## src/rtl/checker_pkg.sv

```systemverilog
// checker_pkg: shared state encoding, settle-counter width and row-count helper.
package checker_pkg;
    typedef enum logic [1:0] {IDLE, WAIT, DONE} state_t;
    localparam int SETTLE_W = 4;
    function automatic int rows(input int n);
        return 1 << n;
    endfunction
endpackage

```

## src/rtl/truth_table_checker_settle.sv

```systemverilog
// settle_timer: loadable down-counter whose zero flag marks the sample cycle of a row.
import checker_pkg::*;
module settle_timer (
    input  logic                clk,
    input  logic                rst_n,
    input  logic                load,
    input  logic [SETTLE_W-1:0] load_val,
    input  logic                en,
    output logic                zero
);
    logic [SETTLE_W-1:0] cnt;
    always_ff @(posedge clk or negedge rst_n)
        if (!rst_n) cnt <= '0;
        else if (load) cnt <= load_val;
        else if (en && cnt != '0) cnt <= cnt - 1'b1;
    assign zero = cnt == '0;
endmodule

```

## config.mk

```make
export PLATFORM = ihp-sg13g2
export DESIGN_NAME = settle_timer
export DESIGN_NICKNAME = d
export VERILOG_FILES = /design/src/rtl/checker_pkg.sv /design/src/rtl/truth_table_checker_settle.sv
export SDC_FILE = /design/constraint.sdc
export NUM_CORES = 1
export LEC_CHECK = 0
export ABC_CLOCK_PERIOD_IN_PS = 900
export BUFFER_PORTS_ARGS = -buffer_cell sg13g2_buf_2
export CAP_MARGIN = 25
export CORE_AREA = 24 24 87 90
export CTS_CLUSTER_DIAMETER = 30
export DETAILED_ROUTE_END_ITERATION = 16
export DIE_AREA = 0 0 111 114
export HOLD_SLACK_MARGIN = 0.02
export RECOVER_POWER = 100
export SETUP_SLACK_MARGIN = 0.5
export SYNTH_ARGS = -nofsm -noshare
export SYNTH_HDL_FRONTEND = slang
export SYNTH_SLANG_ARGS = --single-unit
```

## constraint.sdc

```tcl
create_clock -name clk -period 0.9 [get_ports clk]
set_input_delay 0.09 -clock clk [delete_from_list [all_inputs] [get_ports clk]]
set_output_delay 0.09 -clock clk [all_outputs]
set_load 0.005 [all_outputs]
```

==> metrics.md, run 1 <==
| Metric | Value |
|---|---|
| Via Count | 220 |
| Port bufs | 8 |
| Tot Pwr | 0.468 mW |
| Most common cell after layout, fill and taps aside | buf_2 |
| H-tree depth | 1 |
| Net count, final | 50 |
| First-pass GRT wire length | 1.61 mm |
| Total gr overflow | 0 |
| GRT Overall Usage | 1.25% |
| Area Growth Syn to Fin | 36.9% |
| Post-Syn Area | about 400 µm² |
| Post-Place Worst Slack | 0.177 ns |
| Io pins | 9 |
| Max-fanout violation count | 0 |
| Detail Placement HPWL | 804 µm |
| Finished Layout Cells | a little over 40 |
| Core area | between 3000 and 4000 µm² |
| Post-DRT Antenna Nets | 0 |
| Well Taps | 0 |
| Detailed Routing Iterations Pass 1 | 3 |
| Synth Net Count | 32 |
| Final Cell Area | 552 µm² |
| Largest net degree at the start of global routing | 9 |
| Vias/cell | roughly 5.4 |
| Max_slew headroom | 94.0% |
| PD cells | 849 nW/µm² |
| Ant diodes | 0 |
| DIE AREA | roughly 13000 µm² |
| Biggest regs | cnt: 4 flops |
| Initial Util | about a tenth |
| Unrepaired setup endpoints after global routing | yes |
| Max_cap viols | 0 |
| Mapped Avg Cell Area | approximately 17 µm² |
| Worst Setup Slack, final | about 0.13 ns |
| Die X | approximately 110 µm |
| WL per Instance | between 20 and 25 µm |
| Fill count | between 300 and 400 |
| Crit Path Max Fanout | 5 |
| R2R setup slack | roughly 0.13 ns |
| Reg2reg start | cnt[0]$_DFFE_PN0P_ |
| Final wirelength | around 1.0 mm |
| Worst-Skew Late Latency | approximately 0.14 ns |
| Final setup fails | 0 |
| Clock sink count | 4 |
| Syn Inst Count | 24 |
| Setup Skew | 0.00195 ns |
| Placed cell count | 32 |
| DP Area | roughly 480 µm² |
| TritonCTS Buffers | 3 |
| Initial antenna violation count | 0 |
| Crit Path Category | register to register |
| Hold buffers post-CTS | 0 |
| Setup TNS | 0 ns |
| Commonest cells after routing, fill and taps aside | 10 x buf_2, 7 x buf_1, 3 x nand2b_1, 3 x o21ai_1, 3 x dfrbpq_2 |
| FF+latch count, synth | 4 |
| Crit. Startpoint | cnt[0]$_DFFE_PN0P_ |
| Reg with most FFs | cnt |
| Status | completed |
| 1st-iter DRT viols | 3 |
| Setup crit end kind | register |
| Tmin final | 0.770 ns |
| CTS Root Cell | buf_2 |
| TritonCTS clock tree | done |
| CP Data Arrival Time | between 0.7 and 0.8 ns |
| Warnings, synthesis | 1 |
| Max-slew violations | 0 |
| Max FFs per register | 4 |
| Post-synth top area share | between 40 and 50% |
| Actual slew at the worst max-slew pin | around 0.15 ns |
| Ranking of synthesized cells by area | dfrbpq_1 49%, o21ai_1 6.8%, nor4_2 5.4% |
| Hold_sp | load_val[3] |
| RD Place Congestion | about 0.47 |
| Die Y | 114 µm |
| Vias in the first global route | roughly 240 |
| Hold Crit Class | primary input to register |
| Worst Path Required | between 0.9 and 1 ns |
| Peak Freq | between 1 and 1.5 GHz |
| Clk buf depth | 2 |
| Peak VDD IR | about 1.6 mV |
| Cell taking the most area after synthesis | dfrbpq_1 |
| Startpoint Class | register |
| Period utilization | a little under nine tenths |
| Core Rows | 16 |
| P_leak | 200 nW |
| Unique masters post-synth | 16 |
| Seq/Total Area, Yosys | slightly below 50% |
| DRC Markers | 0 |
| Final Hold Viols | 0 |
| Clock-pin slew on the worst setup and hold paths | roughly 0.03 ns |
| Ratio of cells with drive above 1 in the final layout | between 30% and 40% |
[where the power goes]
part	internal (mW)	switching [mW]
Sequential	0.264	0.0131
Combinational	0.0348	0.0294
Clock	0.0776	0.0491
[cell families (layout without fill, tap and decap cells)]
logic type             Yosys count  after routing  share of synthesized area [%]
flip-flops                       4              4                           48.7
AO/OA/AOI/OAI                    5              5                           11.7
multiplexers                     1              1                           4.50
AND/OR/NAND/NOR                 13             13                           33.8
buffers and inverters            1             18                           1.35
[what timing repair did]
| action | in CTS | in global routing |
|---|---|---|
| pin swaps | 4 | 2 |
| setup buffers | 4 | 1 |
| resized for setup | 4 | 0 |
| setup endpoints to repair | 5 | 5 |
[metrics by stage]
step | hold slack [ns] | util (%)
2_1_floorplan | 0.169 | -
3_3_place_gp | 0.265 | 12.6
3_5_place_dp | 0.276 | 12.6
4_1_cts | 0.116 | 14.6
5_1_grt | 0.115 | 14.5
6_report | 0.120 | 14.5
[path summary, 6_finish.rpt]
check / end / cells past startpoint
hold reg to reg: cnt[3]$_DFFE_PN0P_ / 2
setup reg to reg: cnt[1]$_DFFE_PN0P_ / 3
hold / removal: cnt[3]$_DFFE_PN0P_ / 3
setup / recovery: cnt[1]$_DFFE_PN0P_ / 3
min in group asynchronous: cnt[3]$_DFFE_PN0P_ / 1
max in group asynchronous: cnt[0]$_DFFE_PN0P_ / 1
[cells in the mapped netlist]
cell and n:
dfrbpq_1 4, inv_1 1, nand2b_1 2, nand2_1 2
nor3_1 1, nor4_2 1, a22oi_1 1, nand3_1 1
nand2b_2 1, nor2b_1 1, a21oi_1 1, or3_2 1
nor2_1 2, o21ai_1 3, nand4_1 1, mux2_1 1
[routing by layer]
layer   vias up  GRT usage, %  routed length (µm)
Metal1      122             -                   -
Metal2       94          3.39                 675
Metal3        4          1.82                 331
Metal4        0             0                  13
Metal5        -             0                   0
[worst max-delay path, stage by stage (launching register included)]
cell and delay [ns]:
dfrbpq_1 0.20, nand2b_1 0.17, or3_2 0.21, a22oi_1 0.07
[area by class of cell]
| type | count | area, µm² | area share, % |
|---|---|---|---|
| flip-flops and latches | 4 | 201 | 36.5 |
| inverters | 1 | 5.44 | 0.987 |
| clock buffers | 4 | 34.5 | 6.25 |
| multi-input cells | 19 | 203 | 36.8 |
| repair buffers | 13 | 107 | 19.4 |
Power figures use the tool's default switching activity.
==> inputs of run 2 (changes only) <==
--- a/config.mk
+++ b/config.mk
@@ -13,8 +13,9 @@
 export DETAILED_ROUTE_END_ITERATION = 16
 export DIE_AREA = 0 0 111 114
 export HOLD_SLACK_MARGIN = 0.02
+export PLACE_DENSITY = 0.3
 export RECOVER_POWER = 100
-export SETUP_SLACK_MARGIN = 0.5
+export SETUP_SLACK_MARGIN = 0.3
 export SYNTH_ARGS = -nofsm -noshare
 export SYNTH_HDL_FRONTEND = slang
 export SYNTH_SLANG_ARGS = --single-unit
==> run 2 against run 1 <==
  * First-iteration DRC count rose to 5.0 times the previous value
  * Routed wire length did not move
  * Total power shrank 0.59%
  * Critical path depth unchanged
  * Die area unchanged
  * Combinational power grew 2%
  * Via count decreased by 2.7%
  * Clock skew grew 0.00085 ns
  * Flip-flop and latch count did not move
  * Clock power barely moved
  * Cell area is the same
  * Sequential share of layout area did not move
  * Critical endpoint unchanged
  * Largest cell class unchanged
==> metrics.md, run 2 (synthesis results as in run 1) <==
| Metric | Value |
|---|---|
| Area Growth Syn to Fin | 36.9% |
| CP Data Arrival Time | ~0.76 ns |
| Initial Util | between 10% and 20% |
| CTS Root Cell | buf_2 |
| Port bufs | 8 |
| PD cells | between 800 and 900 nW/µm² |
| Crit-path slowest cell | or3_2 |
| Final Cell Area | 552 µm² |
| RD Place Congestion | ~0.47 |
| DP Area | 479 µm² |
| Commonest cells after routing, fill and taps aside | 10 x buf_2, 7 x buf_1, 3 x nand2b_1, 3 x o21ai_1, 3 x dfrbpq_2 |
| Worst Path Required | roughly 0.9 ns |
| Final setup fails | 0 |
| Worst-case reg-to-reg path depth | 3 |
| Clock sink count | 4 |
| Reg2reg start | cnt[0]$_DFFE_PN0P_ |
| Period utilization | between 80% and 90% |
| Setup Skew | roughly 0.0028 ns |
| Max_slew headroom | 93.8% |
| Ratio of cells with drive above 1 in the final layout | between 30% and 40% |
| Total gr overflow | 0 |
| Die X | about 110 µm |
| R2R setup slack | 0.16 ns |
| Actual slew at the worst max-slew pin | approximately 0.16 ns |
| Max_cap viols | 0 |
| Largest net degree at the start of global routing | 9 |
| Max FFs per register | 4 |
| P_leak | about 200 nW |
| Startpoint Class | register |
| Comb power frac | between 10% and 20% |
| Clk buf depth | 2 |
| Max-slew violations | 0 |
| Vias in the first global route | roughly 260 |
| Critical register-to-register path endpoint | cnt[1]$_DFFE_PN0P_ |
| Setup crit end kind | register |
| Io pins | 9 |
| Switch share | 19.0% |
| DIE AREA | around 13000 µm² |
| Well Taps | 0 |
| Crit Path Category | register to register |
| Final Hold Viols | 0 |
| Core area | 3800 µm² |
| Hold Path Depth | 3 |
| Cell family with most CP delay | simple AND/OR/NAND/NOR gates |
| Post-Place Worst Slack | approximately 0.19 ns |
| P_int | 0.377 mW |
| Unrepaired setup endpoints after global routing | yes |
| Ant diodes | 0 |
| Most common cell after layout, fill and taps aside | buf_2 |
| Hold_sp | load_val[2] |
| Post-DRT Antenna Nets | 0 |
| 1st-iter DRT viols | 15 |
| Detailed Routing Iterations Pass 1 | 4 |
| Initial antenna violation count | 0 |
| Hold Crit Class | primary input to register |
| Slowest Stage Delay on Critical Path | ~0.2 ns |
| Setup TNS | 0 ns |
| Peak Freq | between 1 and 1.5 GHz |
| Worst-Skew Late Latency | between 0.1 and 0.15 ns |
| Via Count | about 210 |
| Flop pwr share | 59.0% |
| Crit Path Max Fanout | 5 |
| Tmin final | 0.744 ns |
| Peak VDD IR | ~3.0 mV |
| Buffers plus inverters on the worst setup path | 0 |
| Crit path cell chain | nand2b_1 > or3_2 > a22oi_1 |
| Biggest regs | cnt: 4 flops |
| Vias/cell | between 5 and 6 |
| Clock share of power | a little over a quarter |
| Reg with most FFs | cnt |
| H-tree depth | 1 |
| Psw | 0.0886 mW |
| Final wirelength | ~1.0 mm |
| DRC Markers | 0 |
| Net count, final | 50 |
| Status | completed |
| Max-fanout violation count | 0 |
| GRT Overall Usage | 1.34% |
| Core Rows | 16 |
| WHS Endpoint | cnt[2]$_DFFE_PN0P_ |
| Worst Setup Slack, final | approximately 0.16 ns |
| TritonCTS clock tree | done |
| First-pass GRT wire length | 1.60 mm |
| Die Y | around 110 µm |
| Clock-pin slew on the worst setup and hold paths | about 0.03 ns |
| TritonCTS Buffers | 3 |
| Final hold slack | approximately 0.13 ns |
| WL per Instance | ~25 µm |
==> run 2: power by group through the flow <==
stage / Sequential (mW) / Clock, mW / Combinational (mW)
global route: 0.277 / 0.137 / 0.0742
floorplan: 0.276 / 0 / 0.0304
global placement: 0.280 / 0 / 0.0542
detailed placement: 0.279 / 0 / 0.0529
CTS: 0.278 / 0.127 / 0.0665
finish: 0.275 / 0.126 / 0.0653
==> run 2: cell type report <==
cell class	instances	area (µm²)
fill	302	3250
multi-input combinational	19	203
sequential	4	201
timing repair buffer	13	107
clock buffer	4	34.5
inverter	1	5.44
==> run 2: metrics by stage <==
| stage | utilization [%] | cells | power, mW |
|---|---|---|---|
| 6_report | 14.5 | 41 | 0.466 |
| 5_1_grt | 14.5 | 41 | 0.488 |
| 4_1_cts | 14.6 | 40 | 0.471 |
| 3_5_place_dp | 12.6 | 32 | 0.332 |
| 3_3_place_gp | 12.6 | 32 | 0.334 |
| 2_1_floorplan | - | 24 | 0.306 |
==> run 2: worst max-delay path by stage <==
stage                                   from                  to  slack (ns)  cells after the start
after floorplan           cnt[0]$_DFFE_PN0P_  cnt[0]$_DFFE_PN0P_        0.23                      3
after global placement    cnt[1]$_DFFE_PN0P_  cnt[0]$_DFFE_PN0P_        0.20                      3
after detailed placement  cnt[1]$_DFFE_PN0P_  cnt[0]$_DFFE_PN0P_        0.19                      3
after CTS                 cnt[1]$_DFFE_PN0P_                zero        0.16                      2
after global routing      cnt[0]$_DFFE_PN0P_                zero         0.1                      2
final                     cnt[0]$_DFFE_PN0P_  cnt[1]$_DFFE_PN0P_        0.16                      3
==> run 2: tightest hold or removal path, cell delays in order <==
cell     delay, ns
buf_2         0.06
nand2_1       0.03
nand3_1       0.05
==> run 2: routing by layer <==
layer | up-vias | track usage (%) | wire [µm]
Metal3 | 2 | 3.07 | 588
Metal2 | 89 | 2.12 | 429
Metal1 | 123 | - | -
Metal4 | 0 | 0 | 1
Metal5 | - | 0 | 0
==> run 2: repair_timing <==
item,4_1_cts,5_1_grt
gates cloned,0,0
setup buffers,4,1
resized for setup,4,0
endpoints found under the setup margin,5,5
pin swaps,5,1
hold buffers,0,0
==> inputs of run 3 (changes only) <==
--- a/config.mk
+++ b/config.mk
@@ -5,7 +5,7 @@
 export SDC_FILE = /design/constraint.sdc
 export NUM_CORES = 1
 export LEC_CHECK = 0
-export ABC_CLOCK_PERIOD_IN_PS = 900
+export ABC_CLOCK_PERIOD_IN_PS = 800
 export BUFFER_PORTS_ARGS = -buffer_cell sg13g2_buf_2
 export CAP_MARGIN = 25
 export CORE_AREA = 24 24 87 90
==> constraint.sdc (replaced) <==
create_clock -name clk -period 0.8 [get_ports clk]
set_input_delay 0.08 -clock clk [delete_from_list [all_inputs] [get_ports clk]]
set_output_delay 0.08 -clock clk [all_outputs]
set_load 0.005 [all_outputs]
==> run 3 against run 2 <==
  * Sequential share of layout area is 0.36 points lower
  * Non-clock buffer count grew 2
  * Cell area is 0.99% higher
  * Total power up 10%
  * Fmax grew 1.3%
  * Register-to-register slack got worse by 0.09 ns
  * Final cell count rose by 2.4%
  * Setup slack got worse by 0.090 ns
  * Flip-flop and latch count unchanged
  * Clock skew shrank 0.0025 ns
  * Critical path depth rose by 2
  * Sequential power grew 12%
  * Largest cell class unchanged
  * Largest power group unchanged
==> metrics.md, run 3 (synthesis results as in run 1) <==
| Metric | Value |
|---|---|
| Reg with most FFs | cnt |
| Die Y | between 100 and 150 µm |
| Core area | roughly 3800 µm² |
| Largest net degree at the start of global routing | 9 |
| Die X | 111 µm |
| Port bufs | 8 |
| RD Place Congestion | about 0.48 |
| Startpoint Class | register |
| Placed cell count | 33 |
| WL per Instance | ~25 µm |
| Max FFs per register | 4 |
| Max-fanout violation count | 0 |
| Biggest regs | cnt: 4 flops |
| Status | completed |
| Setup TNS | 0 ns |
| Io pins | 9 |
| Vias in the first global route | approximately 270 |
| Area Growth Syn to Fin | 38.3% |
| Final hold slack | about 0.11 ns |
| Clk buf depth | 2 |
| TritonCTS clock tree | done |
| Final Util | approximately 15% |
| Ratio of cells with drive above 1 in the final layout | 35.7% |
| Period utilization | about 90% |
| Max_slew headroom | between 90% and 100% |
| Unrepaired setup endpoints after global routing | yes |
| GRT Overall Usage | under 10% |
| Crit Path Max Fanout | 4 |
| Max-slew violations | 0 |
| Initial Util | approximately a tenth |
| First-pass GRT wire length | about 1.7 mm |
| Vias/cell | between 5 and 6 |
| CP Data Arrival Time | 0.76 ns |
| Final Cell Area | 557 µm² |
| Tmin final | roughly 0.73 ns |
| Setup Skew | around 0.00031 ns |
| DIE AREA | between 10000 and 15000 µm² |
| DRC Markers | 0 |
| Clock-pin slew on the worst setup and hold paths | about 0.030 ns |
| Via Count | between 200 and 250 |
| H-tree depth | 1 |
| Finished Layout Cells | 42 |
| Post-DRT Antenna Nets | 0 |
| P_leak | 201 nW |
| Well Taps | 0 |
| 1st-iter DRT viols | 33 |
| Worst-Skew Late Latency | approximately 0.14 ns |
| Max_cap viols | 0 |
| Total gr overflow | 0 |
| PD cells | around 900 nW/µm² |
| CTS Root Cell | buf_2 |
| Crit Path Category | register to register |
| Ant diodes | 0 |
| Worst Path Required | between 0.8 and 0.9 ns |
| Final setup fails | 0 |
| Net count, final | 52 |
| Core Rows | 16 |
| Final wirelength | 1.06 mm |
| Commonest cells after routing, fill and taps aside | 9 x buf_2, 9 x buf_1, 3 x nand2b_1, 3 x o21ai_1, 3 x dfrbpq_2 |
| Hold Crit Class | primary input to register |
| Initial antenna violation count | 0 |
| Actual slew at the worst max-slew pin | about 0.17 ns |
| Setup crit end kind | register |
| Peak Freq | between 1 and 1.5 GHz |
| Clock sink count | 4 |
| Detail Placement HPWL | roughly 820 µm |
| DP Area | 486 µm² |
| Peak VDD IR | approximately 6.2 mV |
| Final Hold Viols | 0 |
| TritonCTS Buffers | 3 |
| Detailed Routing Iterations Pass 1 | 2 |
[run 3: worst paths after layout]
path / start / end / slack (ns) / cells past startpoint
max: cnt[0]$_DFFE_PN0P_ / cnt[3]$_DFFE_PN0P_ / 0.07 / 5
min: load_val[3] / cnt[3]$_DFFE_PN0P_ / 0.11 / 3
max reg2reg: cnt[0]$_DFFE_PN0P_ / cnt[3]$_DFFE_PN0P_ / 0.07 / 5
min reg2reg: cnt[3]$_DFFE_PN0P_ / cnt[3]$_DFFE_PN0P_ / 0.33 / 2
max in group asynchronous: rst_n / cnt[1]$_DFFE_PN0P_ / 0.58 / 1
min in group asynchronous: rst_n / cnt[3]$_DFFE_PN0P_ / 0.20 / 1
[run 3: metrics by stage]
stage | power [mW] | worst slack (ns)
CTS | 0.521 | 0.0729
global placement | 0.378 | 0.0754
detailed placement | 0.376 | 0.0981
finish | 0.514 | 0.0656
floorplan | 0.344 | 0.134
global route | 0.551 | -0.00317
[run 3: layer usage]
layer   vias up  wire length (µm)  GRT usage [%]
Metal1      126                 -              -
Metal3        0               599           3.01
Metal4        0                 0              0
Metal2       94               463           2.20
Metal5        -                 0              0
[run 3: cell type report]
class / count / area [µm²]
fill: 299 / 3250
timing repair buffer: 15 / 120
multi-input combinational: 19 / 203
sequential: 4 / 201
inverter: 1 / 5.44
clock buffer: 3 / 27.2
[run 3: timing repair]
item | CTS | global route
endpoints found under the setup margin | 5 | 5
pin swaps | 7 | 3
hold buffers | 0 | 0
setup buffers | 4 | 2
gates resized for setup | 2 | 0
[run 3: where the power goes]
part | internal [mW] | switching [mW]
combinational | 0.0407 | 0.0361
sequential | 0.297 | 0.0118
clock | 0.0732 | 0.0543
[run 3: critical path, cell delays in order, from the launching register on]
cell	delay, ns
dfrbpq_2	0.19
nand2b_1	0.13
buf_1	0.10
buf_1	0.07
nor3_2	0.06
o21ai_1	0.06
